<file path="config.mk">
export PLATFORM = ihp-sg13g2
export DESIGN_NAME = regfile_port_arbiter
export DESIGN_NICKNAME = d
export VERILOG_FILES = /design/src/rtl/regfile_pkg.sv /design/src/rtl/rr_arbiter2.sv /design/src/rtl/regfile_port_arbiter.sv
export SDC_FILE = /design/constraint.sdc
export NUM_CORES = 1
export LEC_CHECK = 0
export ABC_CLOCK_PERIOD_IN_PS = 3200
export BUFFER_PORTS_ARGS = -buffer_cell sg13g2_buf_2
export CAP_MARGIN = 30
export CORE_MARGIN = 25
export CORE_UTILIZATION = 30
export DETAILED_ROUTE_END_ITERATION = 16
export GPL_TIMING_DRIVEN = 0
export PLACE_DENSITY = 0.69
export SKIP_CTS_REPAIR_TIMING = 1
export SLEW_MARGIN = 20
export SYNTH_ARGS = -nofsm -noshare
export SYNTH_HDL_FRONTEND = slang
export SYNTH_SLANG_ARGS = --single-unit
export TNS_END_PERCENT = 10
</file>
<file path="constraint.sdc">
create_clock -name Clk -period 3.2 [get_ports Clk]
set_clock_uncertainty 0.15 [all_clocks]
set_input_delay 0.8 -clock Clk [delete_from_list [all_inputs] [get_ports Clk]]
set_output_delay 0.8 -clock Clk [all_outputs]
set_load 0.03 [all_outputs]
</file>
<file path="src/rtl/regfile_pkg.sv">
// Shared constants, FSM state type and address legality helper for the
// register-file port arbiter and its sub-blocks.
package regfile_pkg;

  localparam int ADDR_W = 9;
  localparam int DATA_W = 64;
  localparam int DEPTH  = 64;

  typedef enum logic [1:0] {
    IDLE,
    ISSUE,
    RESP
  } state_t;

  function automatic logic addr_ok(input logic [ADDR_W-1:0] addr);
    return addr < ADDR_W'(DEPTH);
  endfunction

endpackage

</file>
<file path="src/rtl/rr_arbiter2.sv">
// Two-input round-robin arbiter: the pointer names the port that wins a tie
// and is moved past the last winner when update is pulsed.
module rr_arbiter2 (
  input  logic       Clk,
  input  logic       Rst,
  input  logic [1:0] req,
  input  logic       enable,
  input  logic       update,
  input  logic       update_port,
  output logic [1:0] grant
);

  logic ptr;

  always_ff @(posedge Clk) begin
    if (Rst) begin
      ptr <= 1'b0;
    end else if (update) begin
      ptr <= ~update_port;
    end
  end

  always_comb begin
    grant = 2'b00;
    if (enable && !Rst) begin
      if (req == 2'b11) begin
        grant[ptr] = 1'b1;
      end else begin
        grant = req;
      end
    end
  end

endmodule

</file>
<file path="src/rtl/regfile_port_arbiter.sv">
// Shares a 2-read/1-write register file between two requesters; each request
// is an atomic read-read-(write) transaction answered on a valid/ready channel.
module regfile_port_arbiter
  import regfile_pkg::*;
(
  input  logic              Clk,
  input  logic              Rst,
  input  logic              req0_valid,
  output logic              req0_ready,
  input  logic              req0_we,
  input  logic [ADDR_W-1:0] req0_raddr1,
  input  logic [ADDR_W-1:0] req0_raddr2,
  input  logic [ADDR_W-1:0] req0_waddr,
  input  logic [DATA_W-1:0] req0_wdata,
  input  logic              req1_valid,
  output logic              req1_ready,
  input  logic              req1_we,
  input  logic [ADDR_W-1:0] req1_raddr1,
  input  logic [ADDR_W-1:0] req1_raddr2,
  input  logic [ADDR_W-1:0] req1_waddr,
  input  logic [DATA_W-1:0] req1_wdata,
  output logic              rsp0_valid,
  input  logic              rsp0_ready,
  output logic [DATA_W-1:0] rsp0_data1,
  output logic [DATA_W-1:0] rsp0_data2,
  output logic              rsp0_err,
  output logic              rsp1_valid,
  input  logic              rsp1_ready,
  output logic [DATA_W-1:0] rsp1_data1,
  output logic [DATA_W-1:0] rsp1_data2,
  output logic              rsp1_err,
  output logic [ADDR_W-1:0] rf_read_reg1,
  output logic [ADDR_W-1:0] rf_read_reg2,
  output logic [ADDR_W-1:0] rf_write_reg,
  output logic [DATA_W-1:0] rf_write_data,
  output logic              rf_reg_write,
  output logic              rf_en,
  input  logic [DATA_W-1:0] rf_read_data1,
  input  logic [DATA_W-1:0] rf_read_data2
);

  state_t            state, state_next;
  logic [1:0]        grant;
  logic              held_we;
  logic              held_port;
  logic [ADDR_W-1:0] held_raddr1, held_raddr2, held_waddr;
  logic [DATA_W-1:0] held_wdata;
  logic              resp_active;
  logic              held_err;
  logic [DATA_W-1:0] resp_data1, resp_data2;
  logic              owner_ready;

  rr_arbiter2 u_arb (
    .Clk         (Clk),
    .Rst         (Rst),
    .req         ({req1_valid, req0_valid}),
    .enable      (state == IDLE),
    .update      (state == ISSUE),
    .update_port (held_port),
    .grant       (grant)
  );

  assign req0_ready = grant[0];
  assign req1_ready = grant[1];

  always_ff @(posedge Clk) begin
    if (Rst) begin
      state       <= IDLE;
      held_we     <= 1'b0;
      held_port   <= 1'b0;
      held_raddr1 <= '0;
      held_raddr2 <= '0;
      held_waddr  <= '0;
      held_wdata  <= '0;
    end else begin
      state <= state_next;
      if (state == IDLE && grant != 2'b00) begin
        held_port   <= grant[1];
        held_we     <= grant[1] ? req1_we     : req0_we;
        held_raddr1 <= grant[1] ? req1_raddr1 : req0_raddr1;
        held_raddr2 <= grant[1] ? req1_raddr2 : req0_raddr2;
        held_waddr  <= grant[1] ? req1_waddr  : req0_waddr;
        held_wdata  <= grant[1] ? req1_wdata  : req0_wdata;
      end
    end
  end

  assign owner_ready = held_port ? rsp1_ready : rsp0_ready;

  always_comb begin
    state_next = state;
    case (state)
      IDLE:    if (grant != 2'b00) state_next = ISSUE;
      ISSUE:   state_next = RESP;
      RESP:    if (owner_ready) state_next = IDLE;
      default: state_next = IDLE;
    endcase
  end

  // Held addresses stay on the file through RESP so its registered read data remains stable.
  assign rf_read_reg1  = held_raddr1;
  assign rf_read_reg2  = held_raddr2;
  assign rf_write_reg  = held_waddr;
  assign rf_write_data = held_wdata;
  assign rf_en         = (state == ISSUE) && !Rst;
  assign rf_reg_write  = rf_en && held_we && addr_ok(held_waddr);

  assign resp_active = (state == RESP) && !Rst;
  assign held_err    = !addr_ok(held_raddr1) || !addr_ok(held_raddr2) ||
                       (held_we && !addr_ok(held_waddr));
  assign resp_data1  = (resp_active && addr_ok(held_raddr1)) ? rf_read_data1 : '0;
  assign resp_data2  = (resp_active && addr_ok(held_raddr2)) ? rf_read_data2 : '0;

  assign rsp0_valid = resp_active && !held_port;
  assign rsp1_valid = resp_active && held_port;
  assign rsp0_data1 = rsp0_valid ? resp_data1 : '0;
  assign rsp0_data2 = rsp0_valid ? resp_data2 : '0;
  assign rsp1_data1 = rsp1_valid ? resp_data1 : '0;
  assign rsp1_data2 = rsp1_valid ? resp_data2 : '0;
  assign rsp0_err   = rsp0_valid && held_err;
  assign rsp1_err   = rsp1_valid && held_err;

endmodule

</file>
==> results.cfg, run 1 <==
[min_path]
hold_class = register to register
holdCritStartpoint = rf_write_data[26]

[clock_tree]
cts_buffer_depth = 2
clockRootBuffer = buf_8
clk_pin_slew_ns = 0.03
htree_levels = 4
clkSinkCount = 96
insertion_delay_ns = 0.30
cts_tree = built
cts_buffers = 17

[logic_synthesis]
synth_top_area_share_pct = 39.8
yosysWarnings = 1
syn_area_mm2 = 0.0118
yosys_most_used_dff = dfrbpq_1
yosysUniqueCellTypes = 27
avgSynthCellArea_um2 = 14.1
synth.top_cells.by_count = 257 x and2_1, 96 x dfrbpq_1, 96 x inv_1, 95 x a21oi_1
postSynthCellCount = 839
synthTopCellsByArea = dfrbpq_1 40%, and2_1 20%, a221oi_1 11%, a21oi_1 7.3%, nand2_1 5.7%
netlist.top_cell.by_area = dfrbpq_1
ys_seq_area_share_pct = 39.8
synth_seq_cells = 96
synth.most_common_cell = and2_1

[critical_path]
path_cells = buf_8 -> buf_2 -> nand2b_1 -> or2_2 -> nor4_2 -> buf_4 -> buf_4 -> buf_8 -> buf_2 -> and2_1 -> buf_2
cp_slowest_cell = or2_2
cpMostUsedCell = buf_2
cpLargestDelayFamily = buffers and inverters
cp-start-kind = input port
r2r_cells = 10
worstPathArrival_ns = 2.16
cp.buffers_inverters = 7
r2r_slack_ns = 1.25
cp.required_ns = 2.25
timing.rr.end = rf_write_data[1]
cp_max_fo = 8
path_class = input port to output port
critical_path.max_stage_delay_ns = 0.19
cp-end-kind = output port
worstSetupEndpoint = rsp1_data1[39]
critPathLaunch = Rst
worst-path-stages = 11
r2r_start = state[1]

[final_layout]
instances_no_fill = 1703
antennaDiodeCount = 0
drive_gt1_share_pct = 45.9
fin_area_mm2 = 0.0200
post-route-util_pct = 51.4
area_growth_pct = 69.3
largest_reg_flops = 64
fillCellCount = 2368
fin_nets = 2023

[run]
maxCapViolations = 0

[run_status]
status = complete, but fails checks
violations = max-fanout violations

[pwr]
p_int_mw = 2.82
p_switching_mw = 0.870
seqPwrFrac_pct = 49.0
p_sw_share_pct = 23.6
pwr-share-clk_pct = 30.5
cellLeakagePower_nw = 1320
p_total_mw = 3.69
p_comb_share_pct = 20.5
ir_drop_mv = 3.88
power_density_mw_per_mm2 = 185

[route]
drt-total-wl_um = 65900
viasPerCell = 5.47
avgRoutedWirePerCell_um = 38.7
drt_pass1_iterations = 5
via_count = 9322
antenna_left = 0
first_iter_violations = 710
drc = 0

[global_routing]
grt_max_degree = 17
grt_pass1_wl_um = 87200
grt.overflow.total = 0
grt_pass1_vias = 9192
antenna_found_initial = 0
track_usage_pct = 13.4

[die]
die_area_mm2 = 0.0617
start_util_pct = 30.4
fp.dieH_um = 248
die_w_um = 248
pin_count = 673
fp-row-count = 52
nWellTaps = 0
core-area_mm2 = 0.0389

[place]
dp_slack_ns = -0.305
dpl.hpwl_um = 59200
port_buffers = 671
post-place-cells = 1684
dpl_cell_area_mm2 = 0.0192
gp_congestion = 0.728

[sta]
drv_fanout = 1
max-slew-margin-rel_pct = 86.6
fin_crit_ns = 3.11
report.final.slew_viol_count = 0
worst_slew_pin_slew_ns = 0.335
rsz0062_at_grt = no
hold_violations = 0
setup_viol_count_final = 0
timing.fmax_ghz = 0.322
finalWorstSetupSlack_ns = 0.0925
fin_crit_sh_pct = 97.1
worst min-delay path, stage by stage (launching register included):
cell	delay, ns
dfrbpq_1	0.17
inv_1	0.03
a221oi_1	0.06
power by group through the flow:
| stage | logic [mW] | clock network, mW | registers [mW] |
|---|---|---|---|
| floorplan | 0.270 | 0 | 1.91 |
| global placement | 0.717 | 0 | 1.82 |
| detailed placement | 0.752 | 0 | 1.82 |
| CTS | 0.754 | 1.15 | 1.81 |
| global route | 0.819 | 1.20 | 1.82 |
| finish | 0.757 | 1.13 | 1.81 |
how the worst min path moves through the flow:
stage                        end  slack, ns  cells past startpoint
3_5_place_dp   rf_write_data[26]       0.14                      2
5_1_grt          rf_read_reg2[1]       0.17                      2
6_report       rf_write_data[26]       0.15                      2
2_1_floorplan          u_arb.ptr       0.14                      2
3_3_place_gp    rf_write_data[2]       0.14                      2
4_1_cts        rf_write_data[26]       0.15                      2
routing by layer:
layer	wire, um	track usage (%)	up-vias
Metal4	2220	0.126	6
Metal3	32000	22.9	309
Metal1	-	-	4472
Metal5	108	0	-
Metal2	31600	31.2	4535
layout by cell type, fill, tap and decap left out:
| cell type | n |
|---|---|
| buf_2 | 725 |
| and2_1 | 257 |
| inv_1 | 96 |
| dfrbpq_1 | 96 |
| tiehi | 96 |
| a21oi_1 | 95 |
| nand2_1 | 92 |
| a221oi_1 | 92 |
| buf_1 | 76 |
| buf_8 | 21 |
| buf_16 | 17 |
| buf_4 | 11 |
| nor2_1 | 6 |
| nand2b_1 | 4 |
| nor4_2 | 3 |
| nand3_1 | 2 |
| nor3_1 | 2 |
| nor2b_1 | 2 |
| o21ai_1 | 2 |
| nor3_2 | 1 |
| inv_4 | 1 |
| nand2b_2 | 1 |
| or2_2 | 1 |
| or3_2 | 1 |
| nor4_1 | 1 |
| nand4_1 | 1 |
| mux2_1 | 1 |
logic make-up (layout without fill, tap and decap cells):
| family | count (synthesis) | after routing | synth area share (%) |
|---|---|---|---|
| other | 1 | 96 | 0.0614 |
| and+or+nand+nor | 374 | 374 | 27.5 |
| muxes | 1 | 1 | 0.154 |
| buffers and inverters | 178 | 947 | 13.7 |
| AOI/OAI and AO/OA | 189 | 189 | 18.8 |
| DFF | 96 | 96 | 39.8 |
cell type report:
cell class	count	area [um2]	share of cell area (%)
tie cells	96	697	3.48
multi-input cells	564	5510	27.6
inverters	97	533	2.67
clock buffers	17	749	3.75
flip-flops and latches	96	4700	23.5
repair buffers	752	6720	33.6
plain buffers	81	1080	5.42
per-stage QoR:
step                setup TNS [ns]  hold slack, ns
floorplan                        0           0.142
global placement                 0           0.142
detailed placement          -29.74           0.143
CTS                         -32.75           0.152
global route                     0           0.166
finish                           0           0.150
(Power assumes the default switching activity.)
==> run 2, diff against run 1 <==
--- a/config.mk
+++ b/config.mk
@@ -5,6 +5,7 @@
 export SDC_FILE = /design/constraint.sdc
 export NUM_CORES = 1
 export LEC_CHECK = 0
+export ABC_AREA = 1
 export ABC_CLOCK_PERIOD_IN_PS = 3200
 export BUFFER_PORTS_ARGS = -buffer_cell sg13g2_buf_2
 export CAP_MARGIN = 30
@@ -12,7 +13,7 @@
 export CORE_UTILIZATION = 30
 export DETAILED_ROUTE_END_ITERATION = 16
 export GPL_TIMING_DRIVEN = 0
-export PLACE_DENSITY = 0.69
+export PLACE_DENSITY = 0.62
 export SKIP_CTS_REPAIR_TIMING = 1
 export SLEW_MARGIN = 20
 export SYNTH_ARGS = -nofsm -noshare
==> run 2 against run 1 <==
The run still ends with max-fanout violations unresolved. Fmax rose by 1.3%. Utilization down 6.4 points. Critical path depth fell by 2. Clock-buffer cell count is the same. Die area grew 38%. Combinational power is 78% higher. Synthesized area is 48% higher. Sequential share of layout area down 5.3 points. Via count up 27%. Register-to-register slack lost 0.13 ns. Flip-flop and latch count is the same.
==> results.cfg, run 2 <==
[clock_tree]
clkSinkCount = 96
cts_buffers = 17
htree_levels = 4
clockRootBuffer = buf_8
clk_pin_slew_ns = 0.03
insertion_delay_ns = 0.31
cts_buffer_depth = 2
cts_tree = built

[final_layout]
antennaDiodeCount = 0
fin_nets = 2604
fin_area_mm2 = 0.0259
post-route-util_pct = 45.1
fillCellCount = 3720
seq_area_mm2 = 0.00470
instances_no_fill = 2284
largest_reg_flops = 64
mostFrequentLayoutCells = 706 x buf_2, 319 x inv_1, 242 x nor3_2
drive_gt1_share_pct = 47.3
multi_input_area_mm2 = 0.00904
area_growth_pct = 47.8
mostFrequentLayoutCell = buf_2

[critical_path]
cp-end-kind = output port
path_cells = buf_4 -> nor3_2 -> nand2_2 -> buf_4 -> buf_1 -> buf_4 -> buf_1 -> nor3_2 -> buf_2
cp_slowest_cell = buf_1
cp_max_fo = 8
cp-start-kind = input port
cpMostUsedCell = buf_4
worstPathArrival_ns = 2.12
path_class = input port to output port
cp.required_ns = 2.25
critical_path.max_stage_delay_ns = 0.19

[die]
die_w_um = 292
core-area_mm2 = 0.0574
fp.dieH_um = 292
pin_count = 673
fp-row-count = 63
nWellTaps = 0
die_area_mm2 = 0.0850
start_util_pct = 30.5

[min_path]
hold_class = register to register

[pwr]
seqPwrFrac_pct = 42.8
cellLeakagePower_nw = 2120
p_total_mw = 4.35
p_sw_share_pct = 29.1
pwr-share-clk_pct = 26.1
p_int_mw = 3.08
power_density_mw_per_mm2 = 168
ir_drop_mv = 6.38
p_switching_mw = 1.27
p_comb_share_pct = 31.0

[logic_synthesis]
ys_seq_area_share_pct = 26.9
yosys_most_used_dff = dfrbpq_1
yosysWarnings = 1
synth_top_area_share_pct = 26.9
synth.most_common_cell = inv_1
syn_area_mm2 = 0.0175
netlist.top_cell.by_area = dfrbpq_1
synthTopCellsByArea = dfrbpq_1 27%, nor3_2 23%, inv_1 9.9%, nand2_1 7.9%, buf_8 5.0%
postSynthCellCount = 1385
avgSynthCellArea_um2 = 12.6
synth_seq_cells = 96
synth.top_cells.by_count = 319 x inv_1, 242 x nor3_2, 190 x nand2_1, 96 x a21oi_1, 96 x dfrbpq_1
yosysUniqueCellTypes = 22

[sta]
max-slew-margin-rel_pct = 78.1
setup_viol_count_final = 0
worst_slew_pin_slew_ns = 0.550
drv_fanout = 1
holdWs_ns = 0.195
fin_crit_sh_pct = 95.8
fin_crit_ns = 3.07
hold_violations = 0
rsz0062_at_grt = no
report.final.slew_viol_count = 0
setup_tns_ns = 0
finalWorstSetupSlack_ns = 0.133
timing.fmax_ghz = 0.326

[route]
first_iter_violations = 779
via_count = 11800
drt_pass1_iterations = 4
drc = 0
viasPerCell = 5.18
avgRoutedWirePerCell_um = 33.7
drt-total-wl_um = 77100
antenna_left = 0

[place]
dpl_cell_area_mm2 = 0.0251
port_buffers = 671
gp_congestion = 0.719
dp_slack_ns = 0.0404
post-place-cells = 2267
dpl.hpwl_um = 68700

[run_status]
status = complete, but fails checks
violations = max-fanout violations

[global_routing]
antenna_found_initial = 0
grt_pass1_wl_um = 104000
grt.overflow.total = 0
track_usage_pct = 11.4
grt_max_degree = 17
grt_pass1_vias = 12000

[run]
maxCapViolations = 0
-- run 2: cell types whose count changed in the layout (fill, tap and decap cells not counted), moves of 19 or more --
| cell | delta |
|---|---|
| and2_1 | -255 |
| nor3_2 | +241 |
| inv_1 | +223 |
| nand2_1 | +98 |
| nand3_1 | +93 |
| a221oi_1 | -92 |
| nor2b_1 | +82 |
| nor2_1 | +70 |
| buf_1 | +52 |
| buf_4 | +21 |
| nor2_2 | +21 |
| buf_2 | -19 |
-- run 2: power by group through the flow --
stage / Combinational [mW] / Sequential, mW / Clock (mW)
global route: 1.47 / 1.88 / 1.21
detailed placement: 1.35 / 1.88 / 0
floorplan: 0.687 / 1.99 / 0
CTS: 1.35 / 1.87 / 1.17
finish: 1.35 / 1.86 / 1.14
global placement: 1.27 / 1.88 / 0
-- run 2: logic make-up after synthesis --
family | Yosys count | synth area share (%)
AND/OR/NAND/NOR | 748 | 46.5
buffers and inverters | 442 | 21.5
AO/OA/AOI/OAI | 98 | 5.08
flip-flops | 96 | 26.9
other | 1 | 0.0415
-- run 2: critical path, delay by kind of cell --
| family | cells | cell delay, ns |
|---|---|---|
| buf+inv | 6 | 0.89 |
| simple gates | 3 | 0.44 |
-- run 2: layout make-up --
class | instances | area share, %
timing repair buffer | 787 | 26.8
tie | 96 | 2.69
inverter | 320 | 6.75
buffer | 122 | 7.78
clock buffer | 17 | 2.90
multi-input combinational | 846 | 34.9
sequential | 96 | 18.2
-- run 2: per-layer routing --
layer / up-vias / global-route usage (%) / wire length (um)
Metal3: 276 / 19.6 / 37800
Metal4: 4 / 0.268 / 2110
Metal1: 6019 / - / -
Metal5: - / 0 / 26
Metal2: 5522 / 26.1 / 37100
-- run 2: path summary, 6_finish.rpt --
kind / depth (start not counted) / start / endpoint / slack [ns]
max reg2reg: 12 / state[0] / rf_write_data[10] / 1.12
min: 2 / u_arb.ptr / u_arb.ptr / 0.19
min reg2reg: 2 / u_arb.ptr / u_arb.ptr / 0.19
max: 9 / Rst / rsp1_data1[46] / 0.13
==> run 3, diff against run 2 <==
--- a/config.mk
+++ b/config.mk
@@ -7,13 +7,14 @@
 export LEC_CHECK = 0
 export ABC_AREA = 1
 export ABC_CLOCK_PERIOD_IN_PS = 3200
-export BUFFER_PORTS_ARGS = -buffer_cell sg13g2_buf_2
 export CAP_MARGIN = 30
 export CORE_MARGIN = 25
 export CORE_UTILIZATION = 30
 export DETAILED_ROUTE_END_ITERATION = 16
+export DONT_BUFFER_PORTS = 1
 export GPL_TIMING_DRIVEN = 0
-export PLACE_DENSITY = 0.62
+export PLACE_DENSITY = 0.48
+export SETUP_SLACK_MARGIN = 0.15
 export SKIP_CTS_REPAIR_TIMING = 1
 export SLEW_MARGIN = 20
 export SYNTH_ARGS = -nofsm -noshare
==> run 3 against run 2 <==
The flow still finishes with violations (max-fanout violations). Critical path depth shrank 1. Clock power is essentially flat. First-iteration DRC count shrank 23%. Critical path type unchanged. Die area is the same. Utilization shrank 11 points. Largest cell class unchanged. Flip-flop and latch count is the same. Cell count shrank 29%. Routed wire length shrank 9.3%. Clock-buffer cell count is the same. Register-to-register slack gained 0.21 ns.
==> results.cfg, run 3 (same netlist as run 2, synthesis figures left out) <==
[run_status]
status = complete, but fails checks
violations = max-fanout violations

[clock_tree]
cts_buffers = 17
htree_levels = 4
clkSinkCount = 96
clk_pin_slew_ns = 0.03
cts_tree = built
cts_buffer_depth = 2
insertion_delay_ns = 0.29
clockRootBuffer = buf_8

[sta]
setup_viol_count_final = 0
max-slew-margin-rel_pct = 62.1
fin_crit_ns = 3.02
drv_fanout = 1
timing.fmax_ghz = 0.331
fin_crit_sh_pct = 94.3
worst_slew_pin_slew_ns = 0.950
hold_violations = 0
report.final.slew_viol_count = 0
rsz0062_at_grt = yes
finalWorstSetupSlack_ns = 0.182
holdWs_ns = 0.204

[critical_path]
cp_max_fo = 8
cp-end-kind = output port
critPathLaunch = Rst
cp.required_ns = 2.25
cp-start-kind = input port
cpMostUsedCell = buf_4
cp_slowest_cell = nor3_2
critical_path.max_stage_delay_ns = 0.29
worstPathArrival_ns = 2.07
path_cells = buf_4 -> nor3_2 -> nand2_2 -> buf_4 -> buf_1 -> buf_4 -> buf_1 -> nor3_2
path_class = input port to output port
r2r_start = state[0]
r2r_slack_ns = 1.33

[route]
drt-total-wl_um = 69900
viasPerCell = 5.86
avgRoutedWirePerCell_um = 43.4
drt_pass1_iterations = 5
drc = 0
first_iter_violations = 601
antenna_left = 0
via_count = 9448

[final_layout]
fin_nets = 1933
antennaDiodeCount = 0
area_growth_pct = 13.1
fillCellCount = 3904
drive_gt1_share_pct = 25.9
mostFrequentLayoutCell = inv_1
largest_reg_flops = 64
mostFrequentLayoutCells = 319 x inv_1, 242 x nor3_2, 190 x nand2_1

[place]
gp_congestion = 0.748
dp_slack_ns = -0.0547
port_buffers = 0
dpl.hpwl_um = 62700

[global_routing]
grt_pass1_vias = 9471
grt.overflow.total = 0
track_usage_pct = 10.3
antenna_found_initial = 0
grt_max_degree = 17
grt_pass1_wl_um = 92200

[die]
die_w_um = 292
start_util_pct = 30.5
core-area_mm2 = 0.0574
nWellTaps = 0
pin_count = 673
die_area_mm2 = 0.0850
fp.dieH_um = 292
fp-row-count = 63

[min_path]
holdCritStartpoint = u_arb.ptr
hold_class = register to register

[run]
maxCapViolations = 0

[pwr]
cellLeakagePower_nw = 2420
ir_drop_mv = 2.34
power_density_mw_per_mm2 = 208
-- run 3: cell count changes in the layout (fill, tap and decap cells not counted) --
| cell | before | now |
|---|---|---|
| buf_2 | 706 | 42 |
| buf_1 | 128 | 121 |
-- run 3: power breakdown --
part / switching, mW / internal, mW
logic: 0.592 / 0.330
registers: 0.225 / 1.82
clock network: 0.396 / 0.749
total: 1.21 / 2.90
-- run 3: area by class of cell --
type | count | area (um2) | share of cell area (%)
Tie cell | 96 | 697 | 3.52
Sequential cell | 96 | 4700 | 23.7
Multi-Input combinational cell | 846 | 9040 | 45.6
Clock buffer | 17 | 749 | 3.78
Inverter | 320 | 1750 | 8.82
Timing Repair Buffer | 116 | 856 | 4.32
Buffer | 122 | 2010 | 10.2
-- run 3: worst max-delay path, delay by kind of cell --
| kind | cells | cell delay (ns) |
|---|---|---|
| AND/OR/NAND/NOR | 3 | 0.56 |
| buffers and inverters | 5 | 0.70 |
-- run 3: metrics by stage --
step	utilization (%)	total power, mW	TNS (ns)	area (um2)	cells
6_report	34.5	4.11	0	19800	1613
5_1_grt	34.5	4.31	0	19800	1613
4_1_cts	34.5	4.16	-0.0652	19800	1613
3_5_place_dp	33.2	2.99	-0.0547	19000	1596
3_3_place_gp	31.7	2.92	0	18200	1480
2_1_floorplan	-	2.68	0	18200	1480
-- run 3: routing by layer --
| layer | track usage (%) | up-vias | share of wire, % | wire length [um] |
|---|---|---|---|---|
| Metal5 | 0 | - | 0.12 | 84 |
| Metal4 | 0.555 | 8 | 3.8 | 2660 |
| Metal3 | 18.0 | 285 | 50 | 34600 |
| Metal2 | 23.3 | 4484 | 47 | 32600 |
| Metal1 | - | 4671 | - | - |
-- run 3: final timing paths --
| check | to | cells past startpoint |
|---|---|---|
| max | rsp0_data1[10] | 8 |
| min | u_arb.ptr | 2 |
| max reg2reg | rf_write_data[13] | 12 |
| min reg2reg | u_arb.ptr | 2 |
